==> config.mk <==
export PLATFORM = ihp-sg13g2
export DESIGN_NAME = gups_mem_arbiter
export DESIGN_NICKNAME = d
export VERILOG_FILES = /design/src/rtl/gups_pkg.sv /design/src/rtl/gups_mem_arbiter_rr_pick.sv /design/src/rtl/gups_mem_arbiter.sv
export SDC_FILE = /design/constraint.sdc
export NUM_CORES = 1
export LEC_CHECK = 0
export BUFFER_PORTS_ARGS = -buffer_cell sg13g2_buf_2
export CAP_MARGIN = 15
export CORE_ASPECT_RATIO = 2
export CORE_MARGIN = 20
export CORE_UTILIZATION = 45
export DETAILED_ROUTE_END_ITERATION = 16
export PLACE_DENSITY_LB_ADDON = 0.1
export SYNTH_ARGS = -nofsm -noshare
export SYNTH_HDL_FRONTEND = slang
export SYNTH_SLANG_ARGS = --single-unit
==> constraint.sdc <==
create_clock -name clk -period 3.2 [get_ports clk]
set_input_delay 0.64 -clock clk [delete_from_list [all_inputs] [get_ports clk]]
set_output_delay 0.64 -clock clk [all_outputs]
set_load 0.05 [all_outputs]
==> src/rtl/gups_pkg.sv <==
// Shared types and defaults for the GUPS memory-port arbiter.
// Holds the FSM state encoding and the default address/data widths.
package gups_pkg;

    localparam int AW_DEF = 64;
    localparam int DW_DEF = 64;

    typedef enum logic [1:0] {
        ST_IDLE  = 2'd0,
        ST_ISSUE = 2'd1,
        ST_RESP  = 2'd2
    } state_e;

endpackage

==> src/rtl/gups_mem_arbiter_rr_pick.sv <==
// Round-robin picker: finds the first set request bit at or after ptr, wrapping modulo N.
// Purely combinational. Works for N values that are not powers of two.
module rr_pick #(
    parameter int N  = 4,
    parameter int PW = $clog2(N)
) (
    input  logic [N-1:0]  req,
    input  logic [PW-1:0] ptr,
    output logic [PW-1:0] gnt_idx,
    output logic          any
);

    logic [PW:0] idx_s;

    // Scan from the farthest offset down to ptr itself so the nearest request wins
    always_comb begin
        gnt_idx = '0;
        any     = 1'b0;
        idx_s   = '0;
        for (int k = N - 1; k >= 0; k--) begin
            idx_s = {1'b0, ptr} + (PW+1)'(k);
            if (idx_s >= (PW+1)'(N)) begin
                idx_s = idx_s - (PW+1)'(N);
            end else begin
                idx_s = idx_s;
            end
            if (req[idx_s[PW-1:0]]) begin
                gnt_idx = idx_s[PW-1:0];
                any     = 1'b1;
            end else begin
                any     = any;
            end
        end
    end

endmodule

==> src/rtl/gups_mem_arbiter.sv <==
// Round-robin arbiter sharing one req/wr/rdy memory port among N update engines.
// One transaction in flight at a time; completion and read data are returned to the winner.
module gups_mem_arbiter
    import gups_pkg::*;
#(
    parameter int N  = 4,
    parameter int AW = AW_DEF,
    parameter int DW = DW_DEF
) (
    input  logic            clk,
    input  logic            rst,
    input  logic [N-1:0]    r_req,
    input  logic [N-1:0]    r_wr,
    input  logic [N*AW-1:0] r_addr,
    input  logic [N*DW-1:0] r_dout,
    output logic [DW-1:0]   r_din,
    output logic [N-1:0]    r_rdy,
    output logic            m_req,
    output logic            m_wr,
    output logic [AW-1:0]   m_addr,
    output logic [DW-1:0]   m_dout,
    input  logic [DW-1:0]   m_din,
    input  logic            m_rdy,
    output logic            busy,
    output logic [31:0]     xact_cnt
);

    localparam int PW = $clog2(N);

    state_e          state_q, state_d;
    logic [PW-1:0]   grant_q, grant_d;
    logic [PW-1:0]   ptr_q, ptr_d;
    logic            m_req_q, m_req_d;
    logic            m_wr_q, m_wr_d;
    logic [AW-1:0]   m_addr_q, m_addr_d;
    logic [DW-1:0]   m_dout_q, m_dout_d;
    logic [DW-1:0]   r_din_q, r_din_d;
    logic [N-1:0]    r_rdy_q, r_rdy_d;
    logic            busy_q, busy_d;
    logic [31:0]     xact_cnt_q, xact_cnt_d;

    logic [PW-1:0]   pick_idx_s;
    logic            pick_any_s;

    rr_pick #(
        .N  (N),
        .PW (PW)
    ) u_pick (
        .req     (r_req),
        .ptr     (ptr_q),
        .gnt_idx (pick_idx_s),
        .any     (pick_any_s)
    );

    // Next-state logic: IDLE grants, ISSUE waits for m_rdy, RESP pulses r_rdy and advances ptr
    always_comb begin
        state_d    = state_q;
        grant_d    = grant_q;
        ptr_d      = ptr_q;
        m_req_d    = m_req_q;
        m_wr_d     = m_wr_q;
        m_addr_d   = m_addr_q;
        m_dout_d   = m_dout_q;
        r_din_d    = r_din_q;
        r_rdy_d    = '0;
        xact_cnt_d = xact_cnt_q;
        case (state_q)
            ST_IDLE: begin
                if (pick_any_s) begin
                    grant_d  = pick_idx_s;
                    m_req_d  = 1'b1;
                    m_wr_d   = r_wr[pick_idx_s];
                    m_addr_d = r_addr[int'(pick_idx_s)*AW +: AW];
                    m_dout_d = r_dout[int'(pick_idx_s)*DW +: DW];
                    state_d  = ST_ISSUE;
                end else begin
                    state_d  = ST_IDLE;
                end
            end
            ST_ISSUE: begin
                if (m_rdy) begin
                    if (!m_wr_q) begin
                        r_din_d = m_din;
                    end else begin
                        r_din_d = r_din_q;
                    end
                    m_req_d          = 1'b0;
                    m_wr_d           = 1'b0;
                    r_rdy_d[grant_q] = 1'b1;
                    state_d          = ST_RESP;
                end else begin
                    state_d = ST_ISSUE;
                end
            end
            ST_RESP: begin
                ptr_d      = (grant_q == PW'(N - 1)) ? '0 : grant_q + PW'(1);
                xact_cnt_d = xact_cnt_q + 32'd1;
                state_d    = ST_IDLE;
            end
            default: begin
                m_req_d = 1'b0;
                m_wr_d  = 1'b0;
                state_d = ST_IDLE;
            end
        endcase
        busy_d = (state_d != ST_IDLE);
    end

    // All arbiter state, with synchronous active-low reset
    always_ff @(posedge clk) begin
        if (!rst) begin
            state_q    <= ST_IDLE;
            grant_q    <= '0;
            ptr_q      <= '0;
            m_req_q    <= 1'b0;
            m_wr_q     <= 1'b0;
            m_addr_q   <= '0;
            m_dout_q   <= '0;
            r_din_q    <= '0;
            r_rdy_q    <= '0;
            busy_q     <= 1'b0;
            xact_cnt_q <= 32'd0;
        end else begin
            state_q    <= state_d;
            grant_q    <= grant_d;
            ptr_q      <= ptr_d;
            m_req_q    <= m_req_d;
            m_wr_q     <= m_wr_d;
            m_addr_q   <= m_addr_d;
            m_dout_q   <= m_dout_d;
            r_din_q    <= r_din_d;
            r_rdy_q    <= r_rdy_d;
            busy_q     <= busy_d;
            xact_cnt_q <= xact_cnt_d;
        end
    end

    assign r_din    = r_din_q;
    assign r_rdy    = r_rdy_q;
    assign m_req    = m_req_q;
    assign m_wr     = m_wr_q;
    assign m_addr   = m_addr_q;
    assign m_dout   = m_dout_q;
    assign busy     = busy_q;
    assign xact_cnt = xact_cnt_q;

endmodule

==> impl_metrics.prom, run 1 <==
# TYPE chip_impl_metric gauge
chip_impl_info{name="status",value="completed"} 1
chip_impl_info{name="postSynth.topFlopCell",value="sg13g2_dfrbpq_1"} 1
chip_impl_metric{name="final_setup_tns",unit="ns"} 0
chip_impl_info{name="post-synth-top-count-cell",value="sg13g2_a21oi_1"} 1
chip_impl_metric{name="clock.fmax",unit="MHz"} 443
chip_impl_metric{name="setup_violations",unit=""} 0
chip_impl_metric{name="synth.ff_latch_count",unit=""} 237
chip_impl_metric{name="final.fill_count",unit=""} 3538
chip_impl_metric{name="tapCellCount",unit=""} 0
chip_impl_metric{name="rrSetupSlack",unit="ns"} 1.20
chip_impl_metric{name="hold-worst-slack",unit="ns"} 0.308
chip_impl_metric{name="crit_path_max_fanout",unit=""} 8
chip_impl_info{name="path_type_of_the_worst_min_delay_path",value="reg2reg"} 1
chip_impl_metric{name="worst_clock_skew",unit="ns"} 0.00628
chip_impl_info{name="ys_top_cells_by_area",value="sg13g2_dfrbpq_1 40%, sg13g2_and3_1 11%, sg13g2_a21oi_1 10%"} 1
chip_impl_metric{name="max_slew_margin",unit="%"} 73.1
chip_impl_metric{name="die-width",unit="um"} 220
chip_impl_metric{name="max_capacitance_violation_total",unit=""} 0
chip_impl_metric{name="wl",unit="um"} 95300
chip_impl_metric{name="insertion_delay",unit="ns"} 0.26
chip_impl_info{name="criticalPathCategory",value="in2reg"} 1
chip_impl_metric{name="min_period",unit="ns"} 2.26
chip_impl_info{name="crit_path_end_kind",value="flip-flop"} 1
chip_impl_metric{name="grt_pass1_wl",unit="um"} 135000
chip_impl_metric{name="antenna_cells_inserted",unit=""} 0
chip_impl_metric{name="cts_hold_buf",unit=""} 0
chip_impl_metric{name="cts_repair_resize_count",unit=""} 0
chip_impl_metric{name="number_of_input_and_output_port_buffers_inserted",unit=""} 817
chip_impl_metric{name="power.static_leakage",unit="nW"} 1730
chip_impl_metric{name="netlist.area_leader.share",unit="%"} 39.9
chip_impl_metric{name="drc",unit=""} 0
chip_impl_metric{name="die_area",unit="sq um"} 87800
chip_impl_metric{name="design.core.area",unit="sq um"} 63800
chip_impl_metric{name="via_count",unit=""} 18351
chip_impl_metric{name="post-cts-setup-buffer-count",unit=""} 0
chip_impl_metric{name="synthesis.area_per_instance",unit="sq um"} 13.6
chip_impl_metric{name="vias_per_cell",unit=""} 5.57
chip_impl_info{name="launching_element_type_of_the_critical_path",value="primary input"} 1
chip_impl_metric{name="fin_crit_sh",unit="%"} 70.6
chip_impl_metric{name="antenna_violations_before_repair",unit=""} 0
chip_impl_metric{name="ys_warns",unit=""} 1
chip_impl_metric{name="design.portCount",unit=""} 818
chip_impl_info{name="yosys.area.top_type",value="sg13g2_dfrbpq_1"} 1
chip_impl_metric{name="max-vdd-ir-drop",unit="V"} 0.00443
chip_impl_metric{name="synth_sequential_area_ratio",unit="%"} 39.9
chip_impl_metric{name="drt_pass1_iterations",unit=""} 5
chip_impl_metric{name="via_count_of_the_first_global_routing_pass",unit=""} 18256
chip_impl_metric{name="ant_nets",unit=""} 0
chip_impl_metric{name="cts-buffers-inserted",unit=""} 39
chip_impl_info{name="cts_root_buffer",value="sg13g2_buf_16"} 1
chip_impl_metric{name="maxSlewViolCount",unit=""} 0
chip_impl_metric{name="grt_start_max_net_pins",unit=""} 9
chip_impl_info{name="grt_setup_unrepaired",value="false"} 1
chip_impl_metric{name="floorplan.rows",unit=""} 94
chip_impl_metric{name="critical_path_required",unit="ns"} 3.34
chip_impl_metric{name="fraction_of_final_layout_cells_with_drive_strength_greater_than_1",unit="%"} 26.6
chip_impl_metric{name="syn_inst",unit=""} 2133
chip_impl_info{name="synthTopCellsByCount",value="334 x sg13g2_a21oi_1, 333 x sg13g2_o21ai_1, 271 x sg13g2_inv_1"} 1
chip_impl_metric{name="clkTransAtPathRegs",unit="ns"} 0.03
chip_impl_metric{name="yosysUniqueCellTypes",unit=""} 31
chip_impl_metric{name="gr-total-overflow",unit=""} 0
chip_impl_metric{name="effective_utilization_at_floorplan",unit="%"} 45.6
chip_impl_metric{name="gp_routability_congestion",unit=""} 0.675
chip_impl_metric{name="p_per_area",unit="nW/um^2"} 222
chip_impl_info{name="cts_tree",value="built"} 1
chip_impl_metric{name="fanout_violations",unit=""} 0
chip_impl_metric{name="detail_route.iter0.violations",unit=""} 1371
chip_impl_metric{name="hold_violation_count_in_the_final_report",unit=""} 0
chip_impl_metric{name="finish.net_count",unit=""} 3879
chip_impl_metric{name="htree_levels",unit=""} 3
chip_impl_metric{name="routed_wire_length_per_instance",unit="um"} 28.9
chip_impl_metric{name="worst-endpoint-arrival",unit="ns"} 2.40
chip_impl_metric{name="worstMarginPinSlew",unit="ns"} 0.675
chip_impl_metric{name="hpwlAfterDp",unit="um"} 82300
chip_impl_metric{name="cts_buffer_depth",unit=""} 3
chip_impl_metric{name="die-height",unit="um"} 400
chip_impl_metric{name="global_route.usage.total",unit="%"} 13.7
chip_impl_metric{name="cts.sink_count",unit=""} 237
chip_impl_metric{name="mappedNetlistArea",unit="sq um"} 29100
chip_impl_metric{name="area_growth_syn_to_layout",unit="%"} 36.5
final timing paths:
path	startpoint	end	cells past startpoint
max reg2reg	ptr_q[1]	m_addr[30]	10
max	r_req[0]	m_addr[30]	11
min	r_din[54]	r_din[54]	2
min reg2reg	r_din[54]	r_din[54]	2
critical path, cell delays in order:
cell	delay (ns)
sg13g2_buf_2	0.08
sg13g2_nor2b_1	0.09
sg13g2_a221oi_1	0.35
sg13g2_buf_1	0.25
sg13g2_buf_2	0.17
sg13g2_buf_1	0.18
sg13g2_buf_1	0.16
sg13g2_buf_1	0.18
sg13g2_a21oi_1	0.11
sg13g2_o21ai_1	0.10
sg13g2_nand3_1	0.08
kinds of logic after synthesis:
kind of cell	count (synthesis)	synth area share (%)
DFF	237	39.9
AOI/OAI and AO/OA	671	21.0
buffers and inverters	499	13.9
xor gates and xnor gates	26	1.30
and+or+nand+nor	699	23.9
other	1	0.0249
layout make-up:
cell class,count,area (sq um),share of cell area [%]
multi-input combinational,1396,13400,33.8
clock buffer,42,1880,4.74
tie,237,1720,4.33
sequential,237,11600,29.2
inverter,271,1480,3.71
timing repair buffer,1110,9590,24.1
per-stage QoR:
step / total power [mW] / setup slack, ns / util (%) / std cells / cell area [sq um]
floorplan: 5.38 / 1.54 / - / 2369 / 30800
detailed placement: 5.99 / 0.693 / 59.3 / 3251 / 37800
global route: 9.08 / 0.810 / 62.3 / 3293 / 39700
global placement: 5.97 / 0.789 / 59.3 / 3251 / 37800
CTS: 8.82 / 0.979 / 62.3 / 3293 / 39700
finish: 8.80 / 0.941 / 62.3 / 3293 / 39700
report_power, final:
part           switching (mW)  total, mW  internal [mW]
Clock                   0.944       2.83           1.89
Sequential             0.0868       4.41           4.33
Combinational            1.01       1.56          0.548
Total                    2.04       8.80           6.76
cell usage in the layout (no fill, tap or decap), types with 6 or more instances in the layout:
master	count
sg13g2_dfrbpq_1	237
sg13g2_nand3_1	134
sg13g2_and2_1	6
sg13g2_or3_1	6
sg13g2_buf_16	41
sg13g2_nor3_1	6
sg13g2_buf_1	279
sg13g2_nor2_1	39
sg13g2_o21ai_1	333
sg13g2_xnor2_1	17
sg13g2_tiehi	237
sg13g2_buf_2	829
sg13g2_and3_1	262
sg13g2_xor2_1	9
sg13g2_nand4_1	11
sg13g2_nor4_1	6
sg13g2_inv_1	271
sg13g2_nor2b_1	9
sg13g2_a21oi_1	334
sg13g2_nand2_1	204
registers in the layout, indices dropped and copies added, names as in the netlist, 2 cells and up:
register / flops
grant_q: 2
m_addr: 64
m_dout: 64
ptr_q: 2
r_din: 64
r_rdy: 4
state_q: 2
xact_cnt: 32
layer usage:
metal | global-route usage [%] | vias up | routed length [um] | share of wire, %
Metal1 | - | 9408 | - | -
Metal2 | 30.5 | 8379 | 43600 | 46
Metal5 | 0 | - | 109 | 0.11
Metal3 | 24.5 | 542 | 48500 | 51
Metal4 | 0.334 | 22 | 3070 | 3.2
(Power assumes the default switching activity.)
==> run 2: changes to the inputs <==
ABC_AREA = 1   (was not set)
CORE_UTILIZATION = 44   (was 45)
clock period = 2 ns   (was 3.2 ns; I/O delays follow)
==> run 2 against run 1 <==
Net effect:
- largest power group unchanged
- final cell count down 3.6%
- total power grew 81%
- sequential cell count did not move
- cell area fell by 2.9%
- first-iteration DRC count is 34% lower
- sequential share of layout area up 0.89 points
- critical path depth is 5 higher
- sequential power is 66% higher
==> impl_metrics.prom, run 2 <==
# TYPE chip_impl_metric gauge
chip_impl_info{name="status",value="completed"} 1
chip_impl_metric{name="post-cts-setup-buffer-count",unit=""} 0
chip_impl_metric{name="proportion_of_power_drawn_by_the_clock_network",unit="%"} 28.4
chip_impl_metric{name="gp_routability_congestion",unit=""} 0.674
chip_impl_metric{name="fraction_of_final_layout_cells_with_drive_strength_greater_than_1",unit="%"} 30.3
chip_impl_metric{name="floorplan.rows",unit=""} 90
chip_impl_metric{name="clock.fmax",unit="MHz"} 543
chip_impl_metric{name="maxSlewViolCount",unit=""} 0
chip_impl_metric{name="worst_clock_skew",unit="ns"} 0.00733
chip_impl_info{name="cts_tree",value="built"} 1
chip_impl_metric{name="max-vdd-ir-drop",unit="V"} 0.0120
chip_impl_metric{name="worst-endpoint-arrival",unit="ns"} 1.98
chip_impl_metric{name="crit_path_max_fanout",unit=""} 8
chip_impl_metric{name="clkTransAtPathRegs",unit="ns"} 0.02
chip_impl_info{name="criticalPathCategory",value="reg2reg"} 1
chip_impl_metric{name="max_slew_margin",unit="%"} 88.9
chip_impl_metric{name="cts_buffer_depth",unit=""} 3
chip_impl_metric{name="vias_per_cell",unit=""} 5.31
chip_impl_metric{name="drt_pass1_iterations",unit=""} 4
chip_impl_info{name="crit_path_end_kind",value="flip-flop"} 1
chip_impl_info{name="synthTopCellsByCount",value="352 x sg13g2_nand2b_1, 238 x sg13g2_a21oi_1, 237 x sg13g2_dfrbpq_1"} 1
chip_impl_metric{name="yosysUniqueCellTypes",unit=""} 29
chip_impl_metric{name="htree_levels",unit=""} 3
chip_impl_metric{name="critical-path-max-stage-delay",unit="ns"} 0.21
chip_impl_info{name="mostFrequentLayoutCell",value="sg13g2_buf_2"} 1
chip_impl_info{name="launching_element_type_of_the_critical_path",value="flip-flop"} 1
chip_impl_metric{name="via_count_of_the_first_global_routing_pass",unit=""} 17283
chip_impl_metric{name="gr-total-overflow",unit=""} 0
chip_impl_info{name="path_type_of_the_worst_min_delay_path",value="reg2reg"} 1
chip_impl_metric{name="hold-worst-slack",unit="ns"} 0.286
chip_impl_metric{name="netlist.area_leader.share",unit="%"} 44.5
chip_impl_metric{name="worstMarginPinSlew",unit="ns"} 0.277
chip_impl_metric{name="metal4WireLength",unit="um"} 2780
chip_impl_metric{name="power.net_switching",unit="mW"} 4.25
chip_impl_metric{name="hpwlAfterDp",unit="um"} 81600
chip_impl_info{name="worstPathCellList",value="buf_8 -> nand2_1 -> o21ai_1 -> and2_1 -> a21oi_1 -> nand2_1 -> or3_1 -> nand2_2 -> buf_2 -> buf_4 -> buf_2 -> buf_2 -> buf_1 -> nand2b_1 -> nand3_1 -> a21oi_1"} 1
chip_impl_info{name="dr.max_layer_used",value="Metal5"} 1
chip_impl_metric{name="cts.sink_count",unit=""} 237
chip_impl_metric{name="effective_utilization_at_floorplan",unit="%"} 44.7
chip_impl_metric{name="ys_warns",unit=""} 1
chip_impl_metric{name="setup_slack",unit="ns"} 0.158
chip_impl_metric{name="route.metal3.wl",unit="um"} 49000
chip_impl_metric{name="fanout_violations",unit=""} 0
chip_impl_metric{name="detail_route.iter0.violations",unit=""} 907
chip_impl_info{name="cts_root_buffer",value="sg13g2_buf_16"} 1
chip_impl_metric{name="grt_pass1_wl",unit="um"} 133000
chip_impl_metric{name="min_period",unit="ns"} 1.84
chip_impl_metric{name="tapCellCount",unit=""} 0
chip_impl_metric{name="post-layout-total-power",unit="mW"} 15.9
chip_impl_metric{name="die-height",unit="um"} 385
chip_impl_metric{name="design.core.area",unit="sq um"} 58500
chip_impl_metric{name="antenna_violations_before_repair",unit=""} 0
chip_impl_metric{name="wl",unit="um"} 94600
chip_impl_metric{name="power.share.combinational",unit="%"} 25.8
chip_impl_metric{name="global_route.usage.total",unit="%"} 14.8
chip_impl_metric{name="p_seq_share",unit="%"} 45.8
chip_impl_metric{name="ant_nets",unit=""} 0
chip_impl_metric{name="drc",unit=""} 0
chip_impl_metric{name="setup_violations",unit=""} 0
chip_impl_info{name="final_cell_mix",value="865 x sg13g2_buf_2, 352 x sg13g2_nand2b_1, 237 x sg13g2_a21oi_1, 237 x sg13g2_tiehi, 236 x sg13g2_dfrbpq_1"} 1
chip_impl_metric{name="area_growth_syn_to_layout",unit="%"} 47.7
chip_impl_metric{name="die_area",unit="sq um"} 81600
chip_impl_metric{name="mappedNetlistArea",unit="sq um"} 26100
chip_impl_metric{name="fin_crit_sh",unit="%"} 92.1
chip_impl_info{name="postSynth.topFlopCell",value="sg13g2_dfrbpq_1"} 1
chip_impl_metric{name="syn_inst",unit=""} 1957
chip_impl_metric{name="cellInternalPower",unit="mW"} 11.7
chip_impl_metric{name="critical_path_required",unit="ns"} 2.14
chip_impl_info{name="cp_common_cell",value="sg13g2_buf_2"} 1
chip_impl_metric{name="via_count",unit=""} 16867
chip_impl_info{name="ys_top_cells_by_area",value="sg13g2_dfrbpq_1 44%, sg13g2_nand2b_1 12%, sg13g2_a21oi_1 8.3%"} 1
chip_impl_metric{name="synth_sequential_area_ratio",unit="%"} 44.5
chip_impl_metric{name="hold_violation_count_in_the_final_report",unit=""} 0
chip_impl_metric{name="die-width",unit="um"} 212
chip_impl_info{name="critical_path.slowest_cell",value="sg13g2_dfrbpq_2"} 1
chip_impl_metric{name="p_per_area",unit="nW/um^2"} 414
chip_impl_metric{name="final_setup_tns",unit="ns"} 0
chip_impl_info{name="post-synth-top-count-cell",value="sg13g2_nand2b_1"} 1
chip_impl_metric{name="routedLengthmetal2",unit="um"} 42800
chip_impl_metric{name="switching_share",unit="%"} 26.6
chip_impl_metric{name="max_capacitance_violation_total",unit=""} 0
chip_impl_metric{name="cts_hold_buf",unit=""} 0
chip_impl_metric{name="finish.instance_area",unit="sq um"} 38600
chip_impl_metric{name="finish.net_count",unit=""} 3760
chip_impl_metric{name="synth.ff_latch_count",unit=""} 237
chip_impl_metric{name="preCtsSetupSlack",unit="ns"} -0.200
chip_impl_metric{name="insertion_delay",unit="ns"} 0.26
chip_impl_metric{name="antenna_cells_inserted",unit=""} 0
chip_impl_metric{name="cts-buffers-inserted",unit=""} 39
chip_impl_metric{name="design.portCount",unit=""} 818
chip_impl_metric{name="routed_wire_length_per_instance",unit="um"} 29.8
chip_impl_metric{name="synthesis.area_per_instance",unit="sq um"} 13.3
chip_impl_metric{name="detailed_place.area",unit="sq um"} 36600
chip_impl_metric{name="power.static_leakage",unit="nW"} 1480
chip_impl_info{name="grt_setup_unrepaired",value="false"} 1
chip_impl_metric{name="number_of_input_and_output_port_buffers_inserted",unit=""} 817
chip_impl_info{name="yosys.area.top_type",value="sg13g2_dfrbpq_1"} 1
chip_impl_metric{name="grt_start_max_net_pins",unit=""} 9
## run 2: cell count changes in the layout (fill, tap and decap cells not counted), sizes merged, moves of 98 or more
| cell | before | now |
|---|---|---|
| nor2 | 40 | 213 |
| and3 | 262 | 1 |
| nand2b | 2 | 352 |
| o21ai | 333 | 155 |
| a21oi | 336 | 238 |
| inv | 271 | 109 |
## run 2: cell families (layout without fill, tap and decap cells)
kind of cell,Yosys count,count (layout),synth area share (%)
and+or+nand+nor,1063,1063,34.8
AOI/OAI and AO/OA,395,395,13.7
other,1,237,0.0278
DFF,237,237,44.5
xor gates and xnor gates,1,1,0.0556
buffers and inverters,260,1241,6.93
## run 2: power groups by stage
| stage | combinational (mW) | clock (mW) | sequential (mW) |
|---|---|---|---|
| after global routing | 4.43 | 4.74 | 7.33 |
| after floorplan | 1.55 | 0 | 8.13 |
| final | 4.12 | 4.53 | 7.30 |
| after global placement | 4.02 | 0 | 7.32 |
| after CTS | 4.08 | 4.55 | 7.30 |
| after detailed placement | 4.06 | 0 | 7.34 |
## run 2: routing by layer
layer   up-vias  GRT usage (%)
Metal1     8733              -
Metal2     7729           32.3
Metal3      403           27.1
Metal4        2          0.350
Metal5        -              0
## run 2: cell type report
class	instances	area (sq um)
Fill cell	3174	19900
Tie cell	237	1720
Sequential cell	237	11600
Clock buffer	42	1880
Inverter	109	601
Timing Repair Buffer	1090	10000
Multi-Input combinational cell	1459	12700
## run 2: timing repair
action | CTS | global route
gates resized for setup | 4 | 14
pin swaps | 0 | 3
endpoints found under the setup margin | 15 | 97
## run 2: stage by stage
stage,utilization [%],instances
after floorplan,-,2193
after global placement,62.6,3128
after detailed placement,62.6,3132
after CTS,65.9,3174
after global routing,65.9,3174
final,65.9,3174
## run 2: worst paths after layout
path	end	start	slack (ns)	cells after the start
min	r_din[15]	r_din[15]	0.29	2
max reg2reg	m_dout[32]	ptr_q[0]	0.16	16
min reg2reg	r_din[15]	r_din[15]	0.29	2
max	m_dout[32]	ptr_q[0]	0.16	16
## run 2: critical path, delay by kind of cell, from the launching register on
| family | cells | cell delay [ns] |
|---|---|---|
| AOI/OAI and AO/OA | 3 | 0.23 |
| and+or+nand+nor | 7 | 0.55 |
| buffers and inverters | 6 | 0.72 |
| DFF | 1 | 0.21 |
==> run 3: changes to the inputs <==
BUFFER_PORTS_ARGS = not set   (was -buffer_cell sg13g2_buf_2)
CORE_ASPECT_RATIO = 0.7   (was 2)
CORE_UTILIZATION = 45   (was 44)
DONT_BUFFER_PORTS = 1   (was not set)
==> run 3 against run 2 <==
Net effect:
- clock power about the same
- non-clock buffer count decreased by 818
- via count is 14% lower
==> impl_metrics.prom, run 3 (synthesized netlist as in run 2, its figures left out) <==
# TYPE chip_impl_metric gauge
chip_impl_metric{name="insertion_delay",unit="ns"} 0.26
chip_impl_metric{name="p_per_area",unit="nW/um^2"} 490
chip_impl_metric{name="finish.net_count",unit=""} 2942
chip_impl_info{name="cts_tree",value="built"} 1
chip_impl_metric{name="route.metal3.wl",unit="um"} 41200
chip_impl_metric{name="drc",unit=""} 0
chip_impl_metric{name="worst-endpoint-arrival",unit="ns"} 1.98
chip_impl_info{name="crit_path_end_kind",value="flip-flop"} 1
chip_impl_metric{name="max_slew_margin",unit="%"} 85.4
chip_impl_metric{name="floorplan.rows",unit=""} 52
chip_impl_metric{name="power.static_leakage",unit="nW"} 1740
chip_impl_metric{name="grt_pass1_wl",unit="um"} 123000
chip_impl_metric{name="count_of_non_filler_cells_in_the_finished_layout",unit=""} 2356
chip_impl_metric{name="antenna_violations_before_repair",unit=""} 0
chip_impl_metric{name="number_of_input_and_output_port_buffers_inserted",unit=""} 0
chip_impl_info{name="path_type_of_the_worst_min_delay_path",value="in2reg"} 1
chip_impl_metric{name="gp_routability_congestion",unit=""} 0.693
chip_impl_metric{name="max_capacitance_violation_total",unit=""} 0
chip_impl_metric{name="hpwlAfterDp",unit="um"} 78600
chip_impl_metric{name="detail_route.iter0.violations",unit=""} 838
chip_impl_metric{name="wl",unit="um"} 90800
chip_impl_metric{name="vias_per_cell",unit=""} 6.14
chip_impl_metric{name="die-width",unit="um"} 328
chip_impl_metric{name="preCtsSetupSlack",unit="ns"} -0.0744
chip_impl_metric{name="crit_path_max_fanout",unit=""} 8
chip_impl_metric{name="htree_levels",unit=""} 3
chip_impl_metric{name="hold_violation_count_in_the_final_report",unit=""} 0
chip_impl_metric{name="grt_start_max_net_pins",unit=""} 107
chip_impl_metric{name="numPlacedInstances",unit=""} 2310
chip_impl_info{name="mostFrequentLayoutCell",value="sg13g2_nand2b_1"} 1
chip_impl_metric{name="die_area",unit="sq um"} 79200
chip_impl_metric{name="final.fill_count",unit=""} 3266
chip_impl_metric{name="setup_slack",unit="ns"} 0.140
chip_impl_metric{name="setup_violations",unit=""} 0
chip_impl_info{name="final_cell_mix",value="352 x sg13g2_nand2b_1, 237 x sg13g2_tiehi, 236 x sg13g2_dfrbpq_1"} 1
chip_impl_metric{name="die-height",unit="um"} 242
chip_impl_metric{name="antenna_cells_inserted",unit=""} 0
chip_impl_metric{name="min_period",unit="ns"} 1.86
chip_impl_info{name="status",value="completed"} 1
chip_impl_metric{name="gr-total-overflow",unit=""} 0
chip_impl_metric{name="fanout_violations",unit=""} 0
chip_impl_metric{name="routedLengthmetal2",unit="um"} 44800
chip_impl_info{name="cts_root_buffer",value="sg13g2_buf_16"} 1
chip_impl_metric{name="hold_path_depth",unit=""} 2
chip_impl_metric{name="cts-buffers-inserted",unit=""} 39
chip_impl_metric{name="clock.fmax",unit="MHz"} 538
chip_impl_metric{name="cts_buffer_depth",unit=""} 3
chip_impl_metric{name="clkTransAtPathRegs",unit="ns"} 0.03
chip_impl_metric{name="worst_clock_skew",unit="ns"} 0.00561
chip_impl_metric{name="via_count_of_the_first_global_routing_pass",unit=""} 14324
chip_impl_metric{name="ant_nets",unit=""} 0
chip_impl_metric{name="design.core.area",unit="sq um"} 56500
chip_impl_metric{name="cts.sink_count",unit=""} 237
chip_impl_metric{name="cts_hold_buf",unit=""} 0
chip_impl_metric{name="drt_pass1_iterations",unit=""} 5
chip_impl_info{name="criticalPathCategory",value="reg2reg"} 1
chip_impl_metric{name="effective_utilization_at_floorplan",unit="%"} 46.2
chip_impl_metric{name="tapCellCount",unit=""} 0
chip_impl_metric{name="design.portCount",unit=""} 818
chip_impl_metric{name="max-vdd-ir-drop",unit="V"} 0.0102
chip_impl_metric{name="routed_wire_length_per_instance",unit="um"} 38.5
chip_impl_info{name="grt_setup_unrepaired",value="true"} 1
chip_impl_metric{name="critical_path_required",unit="ns"} 2.12
chip_impl_metric{name="worstMarginPinSlew",unit="ns"} 0.365
chip_impl_metric{name="final_core_utilization",unit="%"} 55.1
chip_impl_metric{name="area_growth_syn_to_layout",unit="%"} 19.3
chip_impl_metric{name="global_route.usage.total",unit="%"} 14.3
chip_impl_metric{name="fin_crit_sh",unit="%"} 93.0
chip_impl_metric{name="fraction_of_final_layout_cells_with_drive_strength_greater_than_1",unit="%"} 6.24
chip_impl_info{name="launching_element_type_of_the_critical_path",value="flip-flop"} 1
chip_impl_metric{name="via_count",unit=""} 14472
chip_impl_metric{name="maxSlewViolCount",unit=""} 0
chip_impl_metric{name="worstRegToRegCells",unit=""} 17
chip_impl_metric{name="metal4WireLength",unit="um"} 4270
-- run 3: cell count changes in the layout (fill, tap and decap cells not counted), sizes merged --
cell	change
buf	-818
-- run 3: area by class of cell --
type | count | area [sq um] | area share (%)
Clock buffer | 42 | 1880 | 6.05
Inverter | 109 | 601 | 1.93
Multi-Input combinational cell | 1459 | 12700 | 40.8
Sequential cell | 237 | 11600 | 37.3
Tie cell | 237 | 1720 | 5.52
Timing Repair Buffer | 272 | 2630 | 8.44
-- run 3: worst max-delay path, cell delays in order (launching register included) --
cell and delay (ns):
sg13g2_dfrbpq_2 0.22, sg13g2_buf_2 0.10, sg13g2_nand2_1 0.05, sg13g2_o21ai_1 0.08, sg13g2_nand2_1 0.12, sg13g2_nand2_1 0.06
sg13g2_nand3_1 0.08, sg13g2_nand2_1 0.06, sg13g2_or3_1 0.09, sg13g2_nand2_2 0.10, sg13g2_buf_8 0.12, sg13g2_buf_8 0.09
sg13g2_buf_1 0.13, sg13g2_buf_1 0.10, sg13g2_a21oi_1 0.10, sg13g2_nor2_1 0.06, sg13g2_nor2_1 0.07, sg13g2_a21oi_1 0.09
-- run 3: path summary, 6_finish.rpt --
path	startpoint	to	slack (ns)
min	rst	r_din[6]	0.24
max	ptr_q[0]	m_dout[30]	0.14
min reg2reg	grant_q[1]	r_rdy[0]	0.29
max reg2reg	ptr_q[0]	m_dout[30]	0.14
-- run 3: power breakdown --
part / total (mW) / internal (mW) / switching [mW]
logic: 2.40 / 1.01 / 1.38
clock network: 4.52 / 3.02 / 1.50
registers: 8.35 / 7.12 / 1.23
-- run 3: what timing repair did --
item                                    CTS  global route
pin swaps                                 1             3
endpoints found under the setup margin    3           118
resized for setup                         1            14
setup buffers                             0             4
-- run 3: routing by layer --
metal / share of wire, % / GRT usage (%) / vias up
Metal1: - / - / 7077
Metal2: 49 / 33.5 / 6900
Metal3: 45 / 23.4 / 477
Metal4: 4.7 / 1.23 / 18
Metal5: 0.57 / 0.293 / -
-- run 3: through the flow --
stage / setup TNS [ns] / total power [mW] / hold slack [ns] / area, sq um
global route: -0.113 / 15.8 / 0.235 / 31200
CTS: 0 / 15.3 / 0.227 / 31100
global placement: -0.0677 / 10.7 / 0.273 / 29200
detailed placement: -0.229 / 10.7 / 0.280 / 29200
finish: 0 / 15.3 / 0.242 / 31200
floorplan: 0 / 9.68 / 0.263 / 27800
